$ cat src/rtl/seg7_scan_driver.sv
// Time-multiplexed common-anode 7-segment driver with a frame-synchronous double-buffered display register.
// Optional build macro SEG7_LEADING_BLANK_EN: blank leading zero digits (digit 0 always shown).
module seg7_scan_driver #(
  parameter int DIGITS    = 4,
  parameter int SCAN_DIV  = 50000,
  parameter int BLANK_CYC = 16
) (
  input  logic                  clk,
  input  logic                  rst_n,
  input  logic                  enable,
  input  logic                  load,
  input  logic [4*DIGITS-1:0]   value,
  input  logic [DIGITS-1:0]     dp_in,
  output logic [6:0]            seg,
  output logic                  seg_dp,
  output logic [DIGITS-1:0]     an,
  output logic                  frame_start,
  output logic                  pending
);

  localparam int IDX_W = (DIGITS > 1) ? $clog2(DIGITS) : 1;
  localparam int PC_W  = $clog2(SCAN_DIV);
  localparam logic [PC_W-1:0]  PC_LAST  = PC_W'(SCAN_DIV - 1);
  localparam logic [PC_W-1:0]  PC_BLANK = PC_W'(BLANK_CYC);
  localparam logic [IDX_W-1:0] IDX_LAST = IDX_W'(DIGITS - 1);

  // Active-low {g,f,e,d,c,b,a}; all sixteen codes listed, so no default path exists.
  function automatic logic [6:0] encode(input logic [3:0] nib);
    logic [6:0] code;
    case (nib)
      4'h0: code = 7'b1000000;
      4'h1: code = 7'b1111001;
      4'h2: code = 7'b0100100;
      4'h3: code = 7'b0110000;
      4'h4: code = 7'b0011001;
      4'h5: code = 7'b0010010;
      4'h6: code = 7'b0000010;
      4'h7: code = 7'b1111000;
      4'h8: code = 7'b0000000;
      4'h9: code = 7'b0010000;
      4'hA: code = 7'b0001000;
      4'hB: code = 7'b0000011;
      4'hC: code = 7'b1000110;
      4'hD: code = 7'b0100001;
      4'hE: code = 7'b0000110;
      4'hF: code = 7'b0001110;
    endcase
    return code;
  endfunction

  logic [PC_W-1:0]     pcnt_q, pcnt_d;
  logic [IDX_W-1:0]    idx_q, idx_d;
  logic [4*DIGITS-1:0] disp_val_q, disp_val_d, shadow_val_q, shadow_val_d;
  logic [DIGITS-1:0]   disp_dp_q, disp_dp_d, shadow_dp_q, shadow_dp_d;
  logic                pending_q, pending_d;
  logic                frame_start_q, frame_start_d;
  logic [6:0]          seg_q, seg_d;
  logic                seg_dp_q, seg_dp_d;
  logic [DIGITS-1:0]   an_q, an_d;
  logic                tick, wrap;
  logic [3:0]          cur_nib;

`ifdef SEG7_LEADING_BLANK_EN
  logic [DIGITS-1:0] suppress;

  always_comb begin : lead_blank
    logic run;
    suppress = '0;
    run      = 1'b1;
    for (int i = DIGITS - 1; i >= 1; i--) begin
      run         = run & (disp_val_q[4*i +: 4] == 4'h0) & ~disp_dp_q[i];
      suppress[i] = run;
    end
  end
`endif

  always_comb begin
    // NOTE: every always_comb output gets a default first so no path can infer a latch.
    tick          = (pcnt_q == PC_LAST);
    wrap          = tick && (idx_q == IDX_LAST);
    pcnt_d        = tick ? '0 : pcnt_q + 1'b1;
    idx_d         = idx_q;
    disp_val_d    = disp_val_q;
    disp_dp_d     = disp_dp_q;
    shadow_val_d  = shadow_val_q;
    shadow_dp_d   = shadow_dp_q;
    pending_d     = pending_q;
    frame_start_d = wrap;

    if (tick) idx_d = wrap ? '0 : idx_q + 1'b1;

    // A load on the boundary bypasses the shadow wait; otherwise the boundary drains the shadow.
    if (load) begin
      shadow_val_d = value;
      shadow_dp_d  = dp_in;
      if (wrap) begin
        disp_val_d = value;
        disp_dp_d  = dp_in;
        pending_d  = 1'b0;
      end else begin
        pending_d  = 1'b1;
      end
    end else if (wrap && pending_q) begin
      disp_val_d = shadow_val_q;
      disp_dp_d  = shadow_dp_q;
      pending_d  = 1'b0;
    end

    cur_nib = disp_val_q[{idx_q, 2'b00} +: 4];
    an_d     = '1;
    seg_d    = 7'h7F;
    seg_dp_d = 1'b1;
    if (enable && (pcnt_q >= PC_BLANK)) begin
      an_d     = ~(DIGITS'(1) << idx_q);
      seg_d    = encode(cur_nib);
      seg_dp_d = ~disp_dp_q[idx_q];
`ifdef SEG7_LEADING_BLANK_EN
      if (suppress[idx_q]) seg_d = 7'h7F;
`endif
    end
  end

  always_ff @(posedge clk or negedge rst_n) begin
    if (!rst_n) begin
      pcnt_q        <= '0;
      idx_q         <= '0;
      disp_val_q    <= '0;
      disp_dp_q     <= '0;
      shadow_val_q  <= '0;
      shadow_dp_q   <= '0;
      pending_q     <= 1'b0;
      frame_start_q <= 1'b0;
      seg_q         <= 7'h7F;
      seg_dp_q      <= 1'b1;
      an_q          <= '1;
    end else begin
      // NOTE: sequential state uses non-blocking assignments so every flop samples pre-edge values.
      pcnt_q        <= pcnt_d;
      idx_q         <= idx_d;
      disp_val_q    <= disp_val_d;
      disp_dp_q     <= disp_dp_d;
      shadow_val_q  <= shadow_val_d;
      shadow_dp_q   <= shadow_dp_d;
      pending_q     <= pending_d;
      frame_start_q <= frame_start_d;
      seg_q         <= seg_d;
      seg_dp_q      <= seg_dp_d;
      an_q          <= an_d;
    end
  end

  assign seg         = seg_q;
  assign seg_dp      = seg_dp_q;
  assign an          = an_q;
  assign frame_start = frame_start_q;
  assign pending     = pending_q;

endmodule

$ cat config.mk
export PLATFORM = asap7
export DESIGN_NAME = seg7_scan_driver
export DESIGN_NICKNAME = d
export VERILOG_FILES = /design/src/rtl/seg7_scan_driver.sv
export SDC_FILE = /design/constraint.sdc
export NUM_CORES = 1
export LEC_CHECK = 0
export BUFFER_PORTS_ARGS = -buffer_cell BUFx2_ASAP7_75t_R
export CORE_ASPECT_RATIO = 2
export CORE_MARGIN = 1
export CORE_UTILIZATION = 55
export CORNER = BC
export DETAILED_ROUTE_END_ITERATION = 12
export PLACE_DENSITY = 0.89
export SYNTH_ARGS = -nofsm -noshare
export SYNTH_HDL_FRONTEND = slang
export SYNTH_SLANG_ARGS = --single-unit
$ cat constraint.sdc
# times in ps, capacitances in fF
create_clock -name clk -period 292 [get_ports clk]
set_input_delay 73 -clock clk [delete_from_list [all_inputs] [get_ports clk]]
set_output_delay 73 -clock clk [all_outputs]
set_load 0.5 [all_outputs]
$ cat asap7_excerpts/config.mk
# From asap7/config.mk (excerpt)
# The design's config.mk overrides what is set with ?=.
export DONT_USE_CELLS          = *x1p*_ASAP7* *xp*_ASAP7*
export DONT_USE_CELLS          += SDF* ICG*
export PLACE_DENSITY ?= 0.60
export MIN_ROUTING_LAYER       ?= M2
export MIN_CLK_ROUTING_LAYER   ?= M4
export MAX_ROUTING_LAYER       ?= M7
$ cat asap7_excerpts/tech.lef
# From asap7/lef/asap7_tech_1x_201209.lef (excerpt)
LAYER M2
  TYPE ROUTING ;
  DIRECTION HORIZONTAL ;
  WIDTH 0.018 ;
  PITCH 0.045 0.036 ;
END M2
LAYER M3
  TYPE ROUTING ;
  DIRECTION VERTICAL ;
  PITCH 0.036 ;
  WIDTH 0.018 ;
END M3
LAYER M4
  TYPE ROUTING ;
  DIRECTION HORIZONTAL ;
  PITCH 0.048 ;
  WIDTH 0.024 ;
END M4
LAYER M5
  TYPE ROUTING ;
  DIRECTION VERTICAL ;
  PITCH 0.048 ;
  WIDTH 0.024 ;
END M5
LAYER M6
  TYPE ROUTING ;
  DIRECTION HORIZONTAL ;
  PITCH 0.064 ;
  WIDTH 0.032 ;
END M6
LAYER M7
  TYPE ROUTING ;
  DIRECTION VERTICAL ;
  PITCH 0.064 ;
  WIDTH 0.032 ;
  TYPE ROUTING ;
  DIRECTION VERTICAL ;
END M7
# From asap7/lef/asap7sc7p5t_28_R_1x_220121a.lef (excerpt)
SITE asap7sc7p5t
  CLASS CORE ;
  SIZE 0.054 BY 0.270 ;
END asap7sc7p5t
$ cat asap7_excerpts/setRC.tcl
# From asap7/setRC.tcl (excerpt)
# kohm/um and fF/um, for estimates until the routed wires are extracted.
set_layer_rc -layer M2 -resistance 4.62311E-02 -capacitance 1.84542E-01
set_layer_rc -layer M3 -resistance 3.63251E-02 -capacitance 1.53955E-01
set_layer_rc -layer M4 -resistance 2.03083E-02 -capacitance 1.89434E-01
set_layer_rc -layer M5 -resistance 1.93005E-02 -capacitance 1.71593E-01
set_layer_rc -layer M6 -resistance 1.18619E-02 -capacitance 1.76146E-01
set_layer_rc -layer M7 -resistance 1.25311E-02 -capacitance 1.47030E-01
set_wire_rc -signal -resistance 3.23151E-02 -capacitance 1.73323E-01
set_wire_rc -clock -resistance 5.13971E-02 -capacitance 1.44549E-01
$ cat asap7_excerpts/cells.lib
/* Parts of the Liberty data used for synthesis and timing (excerpt, values as in the source). It
   holds, for a selection of cell families, the type with the most total area after synthesis (run
   1). Some cells of the worst setup path after synthesis (run 1) are included. Some of that path's
   arcs have their delay table, in full. Units and nominal conditions, the same in each file, are
   given once. Other cells, attributes and tables are omitted. */
/* asap7/lib/NLDM/asap7sc7p5t_OA_RVT_FF_nldm_211120.lib.gz */
library (asap7sc7p5t_OA_RVT_FF_nldm_211120) {
  delay_model : table_lookup;
  capacitive_load_unit (1,ff);
  leakage_power_unit : "1pW";
  time_unit : "1ps";
  voltage_unit : "1V";
  input_threshold_pct_fall : 50;
  input_threshold_pct_rise : 50;
  nom_temperature : 0;
  nom_voltage : 0.77;
  output_threshold_pct_fall : 50;
  output_threshold_pct_rise : 50;
  slew_lower_threshold_pct_fall : 10;
  slew_lower_threshold_pct_rise : 10;
  slew_upper_threshold_pct_fall : 90;
  slew_upper_threshold_pct_rise : 90;
  operating_conditions (PVT_0P77V_0C) {
    process : 1;
    temperature : 0;
    voltage : 0.77;
  }
  cell (OA21x2_ASAP7_75t_R) {
    area : 0.10206;
    leakage_power () {
      value : 118.393;
    }
    pin (Y) {
      direction : output;
      function : "(A1 * B) + (A2 * B)";
      max_capacitance : 92.16;
    }
    pin (A1) {
      direction : input;
      capacitance : 0.618357;
    }
    pin (A2) {
      direction : input;
      capacitance : 0.64849;
    }
    pin (B) {
      direction : input;
      capacitance : 0.636321;
    }
  }
}
/* asap7/lib/NLDM/asap7sc7p5t_SIMPLE_RVT_FF_nldm_211120.lib.gz */
library (asap7sc7p5t_SIMPLE_RVT_FF_nldm_250407) {
  lu_table_template (delay_template_7x7) {
    variable_1 : input_net_transition;
    variable_2 : total_output_net_capacitance;
  }
  cell (AND2x4_ASAP7_75t_R) {
    area : 0.1458;
    pin (Y) {
      direction : output;
      function : "(A * B)";
      max_capacitance : 184.32;
      timing () {
        related_pin : "B";
        timing_sense : positive_unate;
        timing_type : combinational;
        cell_rise (delay_template_7x7) {
          index_1 ("5, 10, 20, 40, 80, 160, 320");
          index_2 ("2.88, 5.76, 11.52, 23.04, 46.08, 92.16, 184.32");
          values ( \
            "14.0492, 16.5452, 20.8609, 28.7808, 44.1583, 74.7182, 135.736", \
            "15.5063, 17.9984, 22.314, 30.2444, 45.6274, 76.1916, 137.231", \
            "18.0845, 20.5913, 24.9055, 32.8447, 48.2361, 78.8027, 139.829", \
            "21.4356, 23.9774, 28.3677, 36.4382, 51.8432, 82.4045, 143.436", \
            "25.8018, 28.368, 32.7724, 40.7737, 56.2754, 86.9663, 148", \
            "31.0228, 33.8, 38.2879, 46.2863, 61.7711, 92.3017, 153.415", \
            "36.722, 39.8837, 44.7788, 52.8986, 68.2832, 98.8478, 159.849" \
          );
        }
      }
    }
    pin (A) {
      direction : input;
      capacitance : 1.12829;
    }
    pin (B) {
      direction : input;
      capacitance : 1.0873;
    }
  }
  cell (NAND2x1_ASAP7_75t_R) {
    area : 0.08748;
    cell_leakage_power : 73.0228;
    leakage_power () {
      value : 73.0228;
    }
    pin (Y) {
      direction : output;
      function : "(!A) + (!B)";
      max_capacitance : 46.08;
    }
    pin (A) {
      direction : input;
      capacitance : 1.07898;
    }
    pin (B) {
      direction : input;
      capacitance : 1.08055;
    }
  }
  cell (XOR2x2_ASAP7_75t_R) {
    area : 0.16038;
    pin (Y) {
      direction : output;
      function : "(A * !B) + (!A * B)";
      max_capacitance : 92.16;
      timing () {
        related_pin : "B";
        timing_sense : non_unate;
        timing_type : combinational;
        cell_rise (delay_template_7x7) {
          index_1 ("5, 10, 20, 40, 80, 160, 320");
          index_2 ("1.44, 2.88, 5.76, 11.52, 23.04, 46.08, 92.16");
          values ( \
            "23.7563, 26.3745, 30.8549, 38.8895, 54.2573, 84.6917, 145.422", \
            "25.3921, 28.0178, 32.4869, 40.5247, 55.8974, 86.3347, 147.082", \
            "28.3523, 30.9757, 35.4471, 43.4804, 58.8523, 89.293, 150.045", \
            "32.7811, 35.3928, 39.8584, 47.8967, 63.2699, 93.7107, 154.458", \
            "39.2371, 41.8523, 46.3264, 54.3679, 69.7531, 100.177, 160.907", \
            "48.7828, 51.403, 55.8866, 63.9474, 79.327, 109.777, 170.522", \
            "63.5591, 66.2051, 70.6985, 78.7952, 94.2042, 124.651, 185.44" \
          );
        }
      }
    }
    pin (A) {
      direction : input;
      capacitance : 0.995826;
    }
    pin (B) {
      direction : input;
      capacitance : 1.08174;
    }
  }
}
/* asap7/lib/NLDM/asap7sc7p5t_SEQ_RVT_FF_nldm_220123.lib */
library (asap7sc7p5t_SEQ_RVT_FF_nldm_220123) {
  cell (DFFASRHQNx1_ASAP7_75t_R) {
    area : 0.37908;
    leakage_power () {
      value : 190.671;
    }
    pin (QN) {
      direction : output;
      function : "IQN";
      max_capacitance : 46.08;
    }
    pin (CLK) {
      direction : input;
      capacitance : 0.503152;
    }
    pin (D) {
      direction : input;
      capacitance : 0.623429;
    }
    pin (RESETN) {
      direction : input;
      capacitance : 0.802909;
    }
    pin (SETN) {
      direction : input;
      capacitance : 1.16446;
    }
    ff (IQN,IQNN) {
      clear : "!SETN";
      clocked_on : "CLK";
      next_state : "!D";
      preset : "!RESETN";
    }
  }
}
The excerpt's cells in the synthesized netlist (run 1)
{"cell": "DFFASRHQNx1", "count": 72, "total_area_um2": 27.294}
{"cell": "NAND2x1", "count": 27, "total_area_um2": 2.362}
{"cell": "OA21x2", "count": 22, "total_area_um2": 2.245}
{"cell": "XOR2x2", "count": 8, "total_area_um2": 1.283}
{"cell": "AND2x4", "count": 1, "total_area_um2": 0.146}
{"cell": "other types (28)", "count": 175, "total_area_um2": 17.379}
{"cell": "all cells", "count": 305, "total_area_um2": 50.709}

Worst setup path after synthesis (run 1), arc by arc
Ideal clock, no wire load.
{"block": "synth_path_start", "path_kind": "flip-flop to flip-flop", "launch_clock_arrival_ps": 0.0}
{"cell": "DFFASRHQNx1", "arc": "CLK->QN", "edge_in_out": "rise->fall", "input_slew_ps": 0.0, "load_cap_fF": 4.05, "arc_delay_ps": 49.1, "out_arrival_ps": 49.1}
{"cell": "OR4x1", "arc": "D->Y", "edge_in_out": "fall->fall", "input_slew_ps": 32.4, "load_cap_fF": 1.33, "arc_delay_ps": 31.7, "out_arrival_ps": 80.9}
{"cell": "BUFx6f", "arc": "A->Y", "edge_in_out": "fall->fall", "input_slew_ps": 13.4, "load_cap_fF": 6.92, "arc_delay_ps": 16.6, "out_arrival_ps": 97.4}
{"cell": "OR5x1", "arc": "D->Y", "edge_in_out": "fall->fall", "input_slew_ps": 9.4, "load_cap_fF": 3.36, "arc_delay_ps": 41.6, "out_arrival_ps": 139.0}
{"cell": "OR5x1", "arc": "E->Y", "edge_in_out": "fall->fall", "input_slew_ps": 25.0, "load_cap_fF": 1.73, "arc_delay_ps": 38.6, "out_arrival_ps": 177.6}
{"cell": "XOR2x2", "arc": "B->Y", "edge_in_out": "fall->rise", "input_slew_ps": 17.1, "load_cap_fF": 1.09, "arc_delay_ps": 26.8, "out_arrival_ps": 204.5}
{"cell": "AND2x4", "arc": "B->Y", "edge_in_out": "rise->rise", "input_slew_ps": 8.1, "load_cap_fF": 0.62, "arc_delay_ps": 13.0, "out_arrival_ps": 217.5}
{"block": "synth_path_end", "t_arrival_ps": 217.5, "required_ps": 277.4, "setup_slack_ps": 60.0}

==> run summary, run 1 <==
top cell type's share of synthesized area: 53.8%
switching pwr: 0.000201 W
Final GP Congestion: 0.509
clock root buffer: BUFx4
# resized after CTS: 0
Internal Power: 0.000470 W
final wirelength: 830 µm
number of H-tree levels: 3
I/O Pins: 38
pin count of the biggest net entering global routing: 40
# diodes: 0
outcome: finished, final reports clean
register area share after synthesis: 53.8%
cts bufs inserted: 9
drt pass-1 iters: 4
RR Startpoint: pcnt_q[5]
Comb pwr share: 13.9%
power density over the cells: 11100 mW/mm²
drt drc: 0
row cnt: 49
crit share post-route: 80.6%
min-delay src: value[12]
sequential share of power: 47.1%
Fin. Hold Viols: 0
Fin Hold WS: 38.1 ps
largest family of logic cells by synthesized area: compound AO/OA/AOI/OAI gates
GRT Total Usage: 7.79%
top post-synthesis cells by area: DFFASRHQNx1 (54%), NAND2x1 (4.7%), OA21x2 (4.4%), AO21x1 (4.1%), NOR2x1 (3.8%)
HPWL Detailed: 644 µm
Synth Cell Area: 50.7 µm²
post-synth cell types: 33
maximum vdd ir drop: 3.61 mV
Setup TNS Final: 0 ps
later-pin clock latency in the skew report: 47 ps
CORE AREA: 89.3 µm²
WP data arrival: 269 ps
Setup crit start kind: register
fillcell total: 424
clock share of power: 39.1%
worst setup path startpoint: pcnt_q[5]
Congestion Overflow GR: 0
Sink Count: 72
Synth Register Bits: 72
Crit Path Class: reg2reg
post-route ant nets: 0
DR vias/cell: 5.98
die span in x: 8.79 µm
adder-cell share of the synthesized area: 0.259%
relative slew slack: 54.7%
Worst Max-Slew Pin Slew: 145 ps
Avg Inst Size Synth: 0.166 µm²
vias in the first global route: 3077
worst hold-check path type: in2reg
# setup viols final: 0
Max Slew Vio Count: 0
cell taking the most area after synthesis: DFFASRHQNx1
first-pass GRT wire length: 1370 µm
Starting Density: 56.8%
vias: 3110
Port Buf Inserts: 37
share of post-route cells with drive strength above 1: 31.8%
max-cap violations: 0
leakage power: 27.3 nW
CTS clk-pin slew, worst paths: 19 ps
Post-CTS Hold Buffers: 0
Core Util, Final: 68.0%
CTS tree: built
Max Freq: 4250 MHz
Avg WL per Cell: 1.60 µm
fraction of the mapped netlist area in compound gates: 19.7%
die area: 137 µm²
RSZ-0062 raised after global routing: false
CP required: 325 ps
crit end category: register
Final Net Count: 441
xor-xnor portion of the synthesized cell area: 3.48%
CP Max Fanout: 5
Die Y: 15.6 µm
area delta synth->final: 19.7%
simple-gate area share of the yosys netlist: 18.3%
1st-iter DRT viols: 33
clock tree buffer depth: 2
warnings from Yosys: 1
clk_skew: 3.68 ps
sw frac: 29.9%
postcts setup bufs: 0
final critical-path required period: 235 ps
cells after synthesis: 305
path summary, 6_finish.rpt:
| path | end | slack, ps | cells past startpoint |
|---|---|---|---|
| setup / recovery | pcnt_q[15] | 57 | 5 |
| hold / removal | shadow_val_q[12] | 38 | 2 |
| setup reg to reg | pcnt_q[15] | 57 | 5 |
| hold reg to reg | pcnt_q[0] | 43 | 0 |
| max in group asynchronous | shadow_val_q[13] | 176 | 2 |
| min in group asynchronous | shadow_val_q[15] | 50 | 1 |
Yosys cell counts:
| master | number |
|---|---|
| DFFASRHQNx1 | 72 |
| NAND2x1 | 27 |
| AO21x1 | 24 |
| INVx1 | 24 |
| NOR2x1 | 22 |
| OA21x2 | 22 |
| AND2x2 | 15 |
| BUFx2 | 11 |
| OR3x1 | 9 |
| AO211x2 | 8 |
| AOI211x1 | 8 |
| XOR2x2 | 8 |
| OR2x2 | 7 |
| OA211x2 | 6 |
| AND3x1 | 5 |
| OAI21x1 | 5 |
| OR4x1 | 5 |
| OR5x1 | 4 |
| AND4x1 | 3 |
| AO221x1 | 3 |
| XNOR2x2 | 3 |
| AND5x1 | 2 |
| BUFx3 | 2 |
| AND2x4 | 1 |
| AO22x1 | 1 |
| AO31x2 | 1 |
| AOI21x1 | 1 |
| BUFx6f | 1 |
| INVx2 | 1 |
| MAJx2 | 1 |
| NAND3x1 | 1 |
| OA222x2 | 1 |
| TIEHIx1 | 1 |
cells in the final DEF (no fill, tap or decap), types with 3 or more instances in the layout:
cell | Yosys | layout
XNOR2x2 | 3 | 3
NAND2x1 | 27 | 27
OA211x2 | 6 | 6
OR2x2 | 7 | 7
AOI211x1 | 8 | 8
XOR2x2 | 8 | 8
NOR2x1 | 22 | 22
AO21x1 | 24 | 24
OR3x1 | 9 | 9
AND3x1 | 5 | 5
OAI21x1 | 5 | 5
AO221x1 | 3 | 3
OR5x1 | 4 | 4
AO211x2 | 8 | 8
OR4x1 | 5 | 5
TIEHIx1 | 1 | 72
OA21x2 | 22 | 22
AND4x1 | 3 | 3
DFFASRHQNx1 | 72 | 72
BUFx4 | 0 | 9
BUFx3 | 2 | 6
BUFx2 | 11 | 37
AND2x2 | 15 | 15
INVx1 | 24 | 24
critical path, cell delays in order, from the launching register on:
cell	delay, ps
DFFASRHQNx1	56
OR4x1	37
OR5x1	45
OR5x1	40
XOR2x2	28
AND2x4	14
cell type report:
cell class                      instances  area, µm²  share of cell area (%)
Sequential cell                        72       27.3                    45.0
Multi-Input combinational cell        193       21.1                    34.8
Timing Repair Buffer                   44       3.37                    5.55
Tie cell                               72       3.15                    5.19
Tap cell                               98       2.86                    4.71
Clock buffer                           11       1.33                    2.19
Inverter                               25       1.11                    1.83
Clock inverter                          5      0.452                   0.745
routing by layer:
metal	track usage, %	routed length [µm]	up-vias
M3	18.2	485	144
M6	0	0	0
M1	-	-	1193
M2	13.8	244	1740
M7	0	0	-
M4	2.35	64	33
M5	3.31	35	0
registers in the layout, indices dropped and copies added (netlist names):
name and cells:
idx_q 2, disp_dp_q 4, pending 1, seg_dp 1, seg 7, shadow_val_q 16
disp_val_q 16, an 4, shadow_dp_q 4, frame_start 1, pcnt_q 16
power by group through the flow:
| stage | Sequential, W | Combinational [W] | Clock [W] |
|---|---|---|---|
| after floorplan | 0.000322 | 0.0000678 | 0 |
| after global placement | 0.000323 | 0.0000908 | 0 |
| after detailed placement | 0.000324 | 0.0000925 | 0 |
| after CTS | 0.000316 | 0.0000927 | 0.000265 |
| after global routing | 0.000317 | 0.0000983 | 0.000274 |
| final | 0.000316 | 0.0000930 | 0.000262 |
logic make-up (layout without fill, tap and decap cells):
logic type | Yosys count | after routing
AO/OA/AOI/OAI | 80 | 80
XOR/XNOR | 11 | 11
adder cells (fa/ha/maj) | 1 | 1
buffers and inverters | 39 | 85
flip-flops | 72 | 72
other | 1 | 72
AND/OR/NAND/NOR | 101 | 101
through the flow:
stage / cells / power, W / setup WS [ps] / cell area (µm²)
global route: 520 / 0.000689 / 54.1 / 60.7
CTS: 520 / 0.000674 / 58.6 / 60.7
global placement: 504 / 0.000414 / 65.3 / 58.9
detailed placement: 504 / 0.000416 / 62.8 / 58.9
finish: 520 / 0.000671 / 56.7 / 60.7
floorplan: 376 / 0.000390 / 60.0 / 53.8
(Power assumes the default switching activity.)
==> run 2: changes to the inputs <==
--- a/config.mk
+++ b/config.mk
@@ -8,7 +8,7 @@
 export BUFFER_PORTS_ARGS = -buffer_cell BUFx2_ASAP7_75t_R
 export CORE_ASPECT_RATIO = 2
 export CORE_MARGIN = 1
-export CORE_UTILIZATION = 55
+export CORE_UTILIZATION = 53
 export CORNER = BC
 export DETAILED_ROUTE_END_ITERATION = 12
 export PLACE_DENSITY = 0.89
==> constraint.sdc (replaced) <==
# times in ps, capacitances in fF
create_clock -name clk -period 200 [get_ports clk]
set_input_delay 50 -clock clk [delete_from_list [all_inputs] [get_ports clk]]
set_output_delay 50 -clock clk [all_outputs]
set_load 0.5 [all_outputs]
==> run 2 against run 1 <==
The flow now finishes with violations (negative setup slack). Clock skew fell by 0.50 ps. First-iteration DRC count rose by 130%. Clock-buffer cell count rose by 2.
==> run summary, run 2 (synthesis gave the netlist of run 1 again) <==
Setup crit start kind: register (unchanged)
worst path buffer plus inverter count: 1 (was 0)
RR Startpoint: pcnt_q[6] (was pcnt_q[5])
Avg WL per Cell: 1.67 µm (was 1.60 µm)
I/O Pins: 38 (unchanged)
Die Y: 15.8 µm (was 15.6 µm)
DR vias/cell: 5.96 (was 5.98)
Worst Max-Slew Pin Slew: 95.3 ps (was 145 ps)
CP max-delay cell: DFFASRHQNx1 (unchanged)
share of post-route cells with drive strength above 1: 38.4% (was 31.8%)
CP Max Fanout: 4 (was 5)
Port Buf Inserts: 37 (unchanged)
vias: 3346 (was 3110)
worst r2r dst: pcnt_q[14] (was pcnt_q[15])
CTS clk-pin slew, worst paths: 16 ps (was 19 ps)
number of H-tree levels: 3 (unchanged)
Worst R2R Setup Slack: -2 ps (was 57 ps)
crit share post-route: 101% (was 80.6%)
Final Instance Area: 64.8 µm² (was 60.7 µm²)
Core Util, Final: 70.0% (was 68.0%)
CP top delay family: simple AND/OR/NAND/NOR gates (unchanged)
1st-iter DRT viols: 77 (was 33)
row cnt: 50 (was 49)
cts bufs inserted: 9 (unchanged)
CORE AREA: 92.6 µm² (was 89.3 µm²)
drt drc: 0 (unchanged)
Final Non-Filler Cells: 561 (was 520)
placed inst area: 61.8 µm² (was 58.9 µm²)
crit end category: register (unchanged)
post-route ant nets: 0 (unchanged)
clk_skew: 3.18 ps (was 3.68 ps)
failing checks: negative setup slack
Crit Path Class: reg2reg (unchanged)
Fin. Hold Viols: 0 (unchanged)
CTS tree: built (unchanged)
drt pass-1 iters: 3 (was 4)
area occupied by registers: 27.3 µm² (unchanged)
vias in the first global route: 3342 (was 3077)
Sink Count: 72 (unchanged)
clock root buffer: BUFx4 (unchanged)
largest registers: disp_val_q (16), pcnt_q (16), shadow_val_q (16) (unchanged)
# setup viols final: 6 (was 0)
# diodes: 0 (unchanged)
later-pin clock latency in the skew report: 47 ps (about the same)
RSZ-0062 raised after global routing: true (was false)
Starting Density: 54.8% (was 56.8%)
CP required: 233 ps (was 325 ps)
area of the multi-input gates: 21.4 µm² (was 21.1 µm²)
HPWL Detailed: 713 µm (was 644 µm)
critical path, cell by cell: OR4x1 -> OR5x1 -> BUFx3 -> OR3x1 -> OAI21x1 -> AND3x1 (was OR4x1 -> OR5x1 -> OR5x1 -> XOR2x2 -> AND2x4)
final wirelength: 936 µm (was 830 µm)
die span in x: 8.92 µm (was 8.79 µm)
leakage power: 34.2 nW (was 27.3 nW)
Congestion Overflow GR: 0 (unchanged)
max incr delay on CP: 50 ps (was 56 ps)
max-cap violations: 0 (unchanged)
fillcell total: 431 (was 424)
most frequent cells in the layout: DFFASRHQNx1 (72), TIEHIx1 (72), BUFx2 (39), BUFx3 (39), NAND2x1 (25) (was DFFASRHQNx1 (72), TIEHIx1 (72), BUFx2 (37))
Final Net Count: 481 (was 441)
GRT Total Usage: 8.62% (was 7.79%)
final critical-path required period: 202 ps (was 235 ps)
Fin Hold WS: 11.7 ps (was 38.1 ps)
dpl cells: 536 (was 504)
pin count of the biggest net entering global routing: 50 (was 40)
relative slew slack: 70.2% (was 54.7%)
outcome: finished, violations left (was finished, final reports clean)
power density over the cells: 14800 mW/mm² (was 11100 mW/mm²)
WP data arrival: 235 ps (was 269 ps)
worst hold-check path type: in2async (was in2reg)
area delta synth->final: 27.7% (was 19.7%)
Max Freq: 4960 MHz (was 4250 MHz)
clock tree buffer depth: 2 (unchanged)
Max Slew Vio Count: 0 (unchanged)
cells on worst reg2reg path: 6 (was 5)
die area: 141 µm² (was 137 µm²)
Setup WS post-layout: -1.51 ps (was 56.7 ps)
first-pass GRT wire length: 1510 µm (was 1370 µm)
maximum vdd ir drop: 4.38 mV (was 3.61 mV)
Final GP Congestion: 0.516 (was 0.509)
==> run 2: layer usage <==
layer | global-route usage (%) | wire length, µm | vias to the layer above
M1 | - | - | 1272
M2 | 14.5 | 256 | 1855
M3 | 19.8 | 546 | 170
M4 | 2.88 | 70 | 49
M5 | 4.60 | 63 | 0
M6 | 0 | 0 | 0
M7 | 0 | 0 | -
==> run 2: final cells by class <==
class	count	share of cell area, %
Clock buffer	13	2.18
Clock inverter	2	0.270
Inverter	25	1.78
Multi-Input combinational cell	193	33.0
Sequential cell	72	42.1
Tap cell	100	4.50
Tie cell	72	4.86
Timing Repair Buffer	84	11.2
==> run 2: per-stage QoR <==
step | setup TNS [ps] | setup WS [ps] | total power [W]
after global placement | 0 | 2.37 | 0.000607
after CTS | -3.28 | -1.55 | 0.000958
after global routing | -109 | -7.23 | 0.000987
final | -2.79 | -1.51 | 0.000960
after detailed placement | -7.08 | -3.20 | 0.000611
after floorplan | -29.3 | -19.3 | 0.000569
==> run 2: worst register-to-register path, delay by kind of cell (launching register included) <==
| family | cells | stage delay (ps) |
|---|---|---|
| AND/OR/NAND/NOR | 4 | 110 |
| AO/OA/AOI/OAI | 1 | 13 |
| buffers and inverters | 1 | 16 |
| flip-flops | 1 | 50 |
==> run 2: worst max-delay path by stage <==
stage                   start           end  depth (start not counted)
finish              pcnt_q[6]    pcnt_q[14]                          6
global route        pcnt_q[6]  disp_dp_q[1]                          5
CTS                 pcnt_q[6]    pcnt_q[15]                          5
detailed placement  pcnt_q[6]    pcnt_q[15]                          5
global placement     idx_q[1]        seg[6]                          6
floorplan           pcnt_q[0]    pcnt_q[15]                          6
==> run 2: timing repair <==
item / in CTS / in global routing
setup buffers: 2 / 5
gates cloned: 0 / 3
endpoints found under the setup margin: 9 / 26
gates resized for setup: 1 / 13
pin swaps: 3 / 10
hold buffers: 0 / 0
endpoints found under the hold margin: 0 / 0
==> run 2: power breakdown <==
group          internal, W  switching (W)  leakage (nW)  total (W)
Combinational    0.0000671      0.0000740          24.6   0.000141
Clock             0.000171       0.000185          1.21   0.000356
Sequential        0.000444      0.0000183          8.41   0.000462
==> run 3: changes to the inputs <==
--- a/config.mk
+++ b/config.mk
@@ -15,3 +15,4 @@
 export SYNTH_ARGS = -nofsm -noshare
 export SYNTH_HDL_FRONTEND = slang
 export SYNTH_SLANG_ARGS = --single-unit
+export TNS_END_PERCENT = 10
==> constraint.sdc (replaced) <==
# times in ps, capacitances in fF
create_clock -name clk -period 200 [get_ports clk]
set_input_delay 50 -clock clk [delete_from_list [all_inputs] [get_ports clk]]
set_output_delay 50 -clock clk [all_outputs]
set_load 10 [all_outputs]
==> run 3 against run 2 <==
The run still ends with negative setup slack unresolved. Critical path type unchanged. Utilization fell by 1.1 points. Clock power barely moved. Non-clock buffer count shrank 7. Via count fell by 4.7%. Clock skew fell by 0.27 ps. Setup slack got worse by 5.0 ps. Sequential share of layout area rose by 0.67 points. Largest power group unchanged. Critical endpoint is now pcnt_q[15]. Total power is 1.8% higher. Hold slack worse by 1.6 ps. Global-route usage down 0.12 points. Clock-buffer cell count is 2 lower. Highest routed layer unchanged.
==> run summary, run 3 (synthesis gave the netlist of run 1 again) <==
M3 Usage GRT: 20.3% (was 19.8%)
area delta synth->final: 25.7% (was 27.7%)
Sink Count: 72 (unchanged)
Worst Max-Slew Pin Slew: 123 ps (was 95.3 ps)
worst r2r dst: pcnt_q[15] (was pcnt_q[14])
GR Util M2: 14.3% (was 14.5%)
final critical-path required period: 206 ps (was 202 ps)
first-pass GRT wire length: 1490 µm (was 1510 µm)
Starting Density: 54.8% (unchanged)
cells on worst reg2reg path: 5 (was 6)
CTS tree: built (unchanged)
number of H-tree levels: 3 (unchanged)
Max Freq: 4840 MHz (was 4960 MHz)
busiest grt layer: M3 (unchanged)
Comb pwr share: 16.3% (was 14.7%)
Die Y: 15.8 µm (unchanged)
Port Buf Inserts: 37 (unchanged)
sequential share of power: 47.2% (was 48.2%)
clock share of power: 36.5% (was 37.1%)
most frequent cells in the layout: DFFASRHQNx1 (72), TIEHIx1 (72), BUFx2 (38) (was DFFASRHQNx1 (72), TIEHIx1 (72), BUFx2 (39), BUFx3 (39), NAND2x1 (25))
relative slew slack: 61.7% (was 70.2%)
Fin. Hold Viols: 0 (unchanged)
pin count of the biggest net entering global routing: 40 (was 50)
M4 usage: 2.70% (was 2.88%)
Max Slew Vio Count: 0 (unchanged)
row cnt: 50 (unchanged)
Crit Path Class: reg2reg (unchanged)
Congestion Overflow GR: 0 (unchanged)
die span in x: 8.92 µm (unchanged)
# diodes: 0 (unchanged)
placed inst area: 61.8 µm² (about the same)
Final Net Count: 474 (was 481)
cts bufs inserted: 9 (unchanged)
CORE AREA: 92.6 µm² (unchanged)
Internal Power: 0.000670 W (was 0.000682 W)
switching pwr: 0.000307 W (was 0.000278 W)
# setup viols final: 5 (was 6)
CTS clk-pin slew, worst paths: 17 ps (was 16 ps)
HPWL Detailed: 701 µm (was 713 µm)
failing checks: negative setup slack (unchanged)
sw frac: 31.4% (was 28.9%)
clk_skew: 2.91 ps (was 3.18 ps)
vias in the first global route: 3220 (was 3342)
RR Startpoint: pcnt_q[6] (unchanged)
die area: 141 µm² (unchanged)
1st-iter DRT viols: 44 (was 77)
post-route ant nets: 0 (unchanged)
clock tree buffer depth: 2 (unchanged)
later-pin clock latency in the skew report: 47 ps (about the same)
Avg WL per Cell: 1.62 µm (was 1.67 µm)
outcome: finished, violations left (unchanged)
max-cap violations: 0 (unchanged)
maximum vdd ir drop: 3.66 mV (was 4.38 mV)
DR vias/cell: 5.75 (was 5.96)
Setup crit start kind: register (unchanged)
Worst R2R Setup Slack: -6 ps (was -2 ps)
share of post-route cells with drive strength above 1: 36.6% (was 38.4%)
Setup WS post-layout: -6.48 ps (was -1.51 ps)
crit share post-route: 103% (was 101%)
worst hold-check path type: in2async (unchanged)
Post-CTS Hold Buffers: 0 (unchanged)
leakage power: 32.4 nW (was 34.2 nW)
RSZ-0062 raised after global routing: true (unchanged)
WP data arrival: 240 ps (was 235 ps)
clock root buffer: BUFx4 (unchanged)
I/O Pins: 38 (unchanged)
final wirelength: 895 µm (was 936 µm)
power density over the cells: 15300 mW/mm² (was 14800 mW/mm²)
drt pass-1 iters: 4 (was 3)
drt drc: 0 (unchanged)
Final GP Congestion: 0.513 (was 0.516)
crit end category: register (unchanged)
Fin Hold WS: 10.1 ps (was 11.7 ps)
CP Max Fanout: 4 (unchanged)
Final Instance Area: 63.8 µm² (was 64.8 µm²)
vias: 3188 (was 3346)
largest registers: disp_val_q (16), pcnt_q (16), shadow_val_q (16) (unchanged)
GRT Total Usage: 8.50% (was 8.62%)
CP required: 234 ps (was 233 ps)
## run 3: per-layer routing
| layer | wire length [µm] | share of wire [%] |
|---|---|---|
| M7 | 0 | 0 |
| M6 | 0 | 0 |
| M5 | 40 | 4.5 |
| M4 | 65 | 7.3 |
| M3 | 533 | 60 |
| M2 | 255 | 28 |
## run 3: how the worst max path moves through the flow
stage / startpoint / to / slack, ps / depth (start not counted)
finish: pcnt_q[6] / pcnt_q[15] / -6 / 5
global placement: pcnt_q[6] / pcnt_q[15] / 2 / 5
detailed placement: pcnt_q[6] / pcnt_q[15] / -3 / 5
global route: pcnt_q[0] / pcnt_q[15] / -7 / 5
CTS: pcnt_q[6] / pcnt_q[15] / -3 / 5
floorplan: pcnt_q[0] / pcnt_q[15] / -19 / 6
## run 3: cell type report
cell class | count | area [µm²]
sequential | 72 | 27.3
fill | 443 | 28.8
clock inverter | 4 | 0.350
tie | 72 | 3.15
clock buffer | 11 | 1.22
tap | 100 | 2.92
multi-input combinational | 193 | 21.1
timing repair buffer | 77 | 6.55
inverter | 25 | 1.14
## run 3: metrics by stage
step                      cells  utilization [%]  power [W]  worst slack, ps  TNS, ps
final                       554             68.9   0.000977            -6.48    -12.1
after global routing        554             68.9    0.00100            -7.22    -27.3
after CTS                   551             68.6   0.000980            -3.14    -5.89
after detailed placement    535             66.8   0.000630            -2.66    -6.52
after global placement      535             66.8   0.000627             2.49        0
after floorplan             376                -   0.000589            -19.3     -118
## run 3: critical path, stage by stage, from the launching register on
cell and delay [ps]:
DFFASRHQNx1 51, OR4x1 31, OR5x1 34, OR5x1 37
XOR2x2 27, AND2x4 13
## run 3: repair_timing
item                       CTS  global route
gates resized for setup      1             1
setup endpoints to repair   12            21
setup buffers                1             3
pin swaps                    4             3
## run 3: power by group through the flow
stage | Sequential, W | Clock, W | Combinational (W)
6_report | 0.000461 | 0.000357 | 0.000159
5_1_grt | 0.000462 | 0.000375 | 0.000167
4_1_cts | 0.000461 | 0.000361 | 0.000158
3_5_place_dp | 0.000472 | 0 | 0.000158
3_3_place_gp | 0.000472 | 0 | 0.000155
2_1_floorplan | 0.000470 | 0 | 0.000119
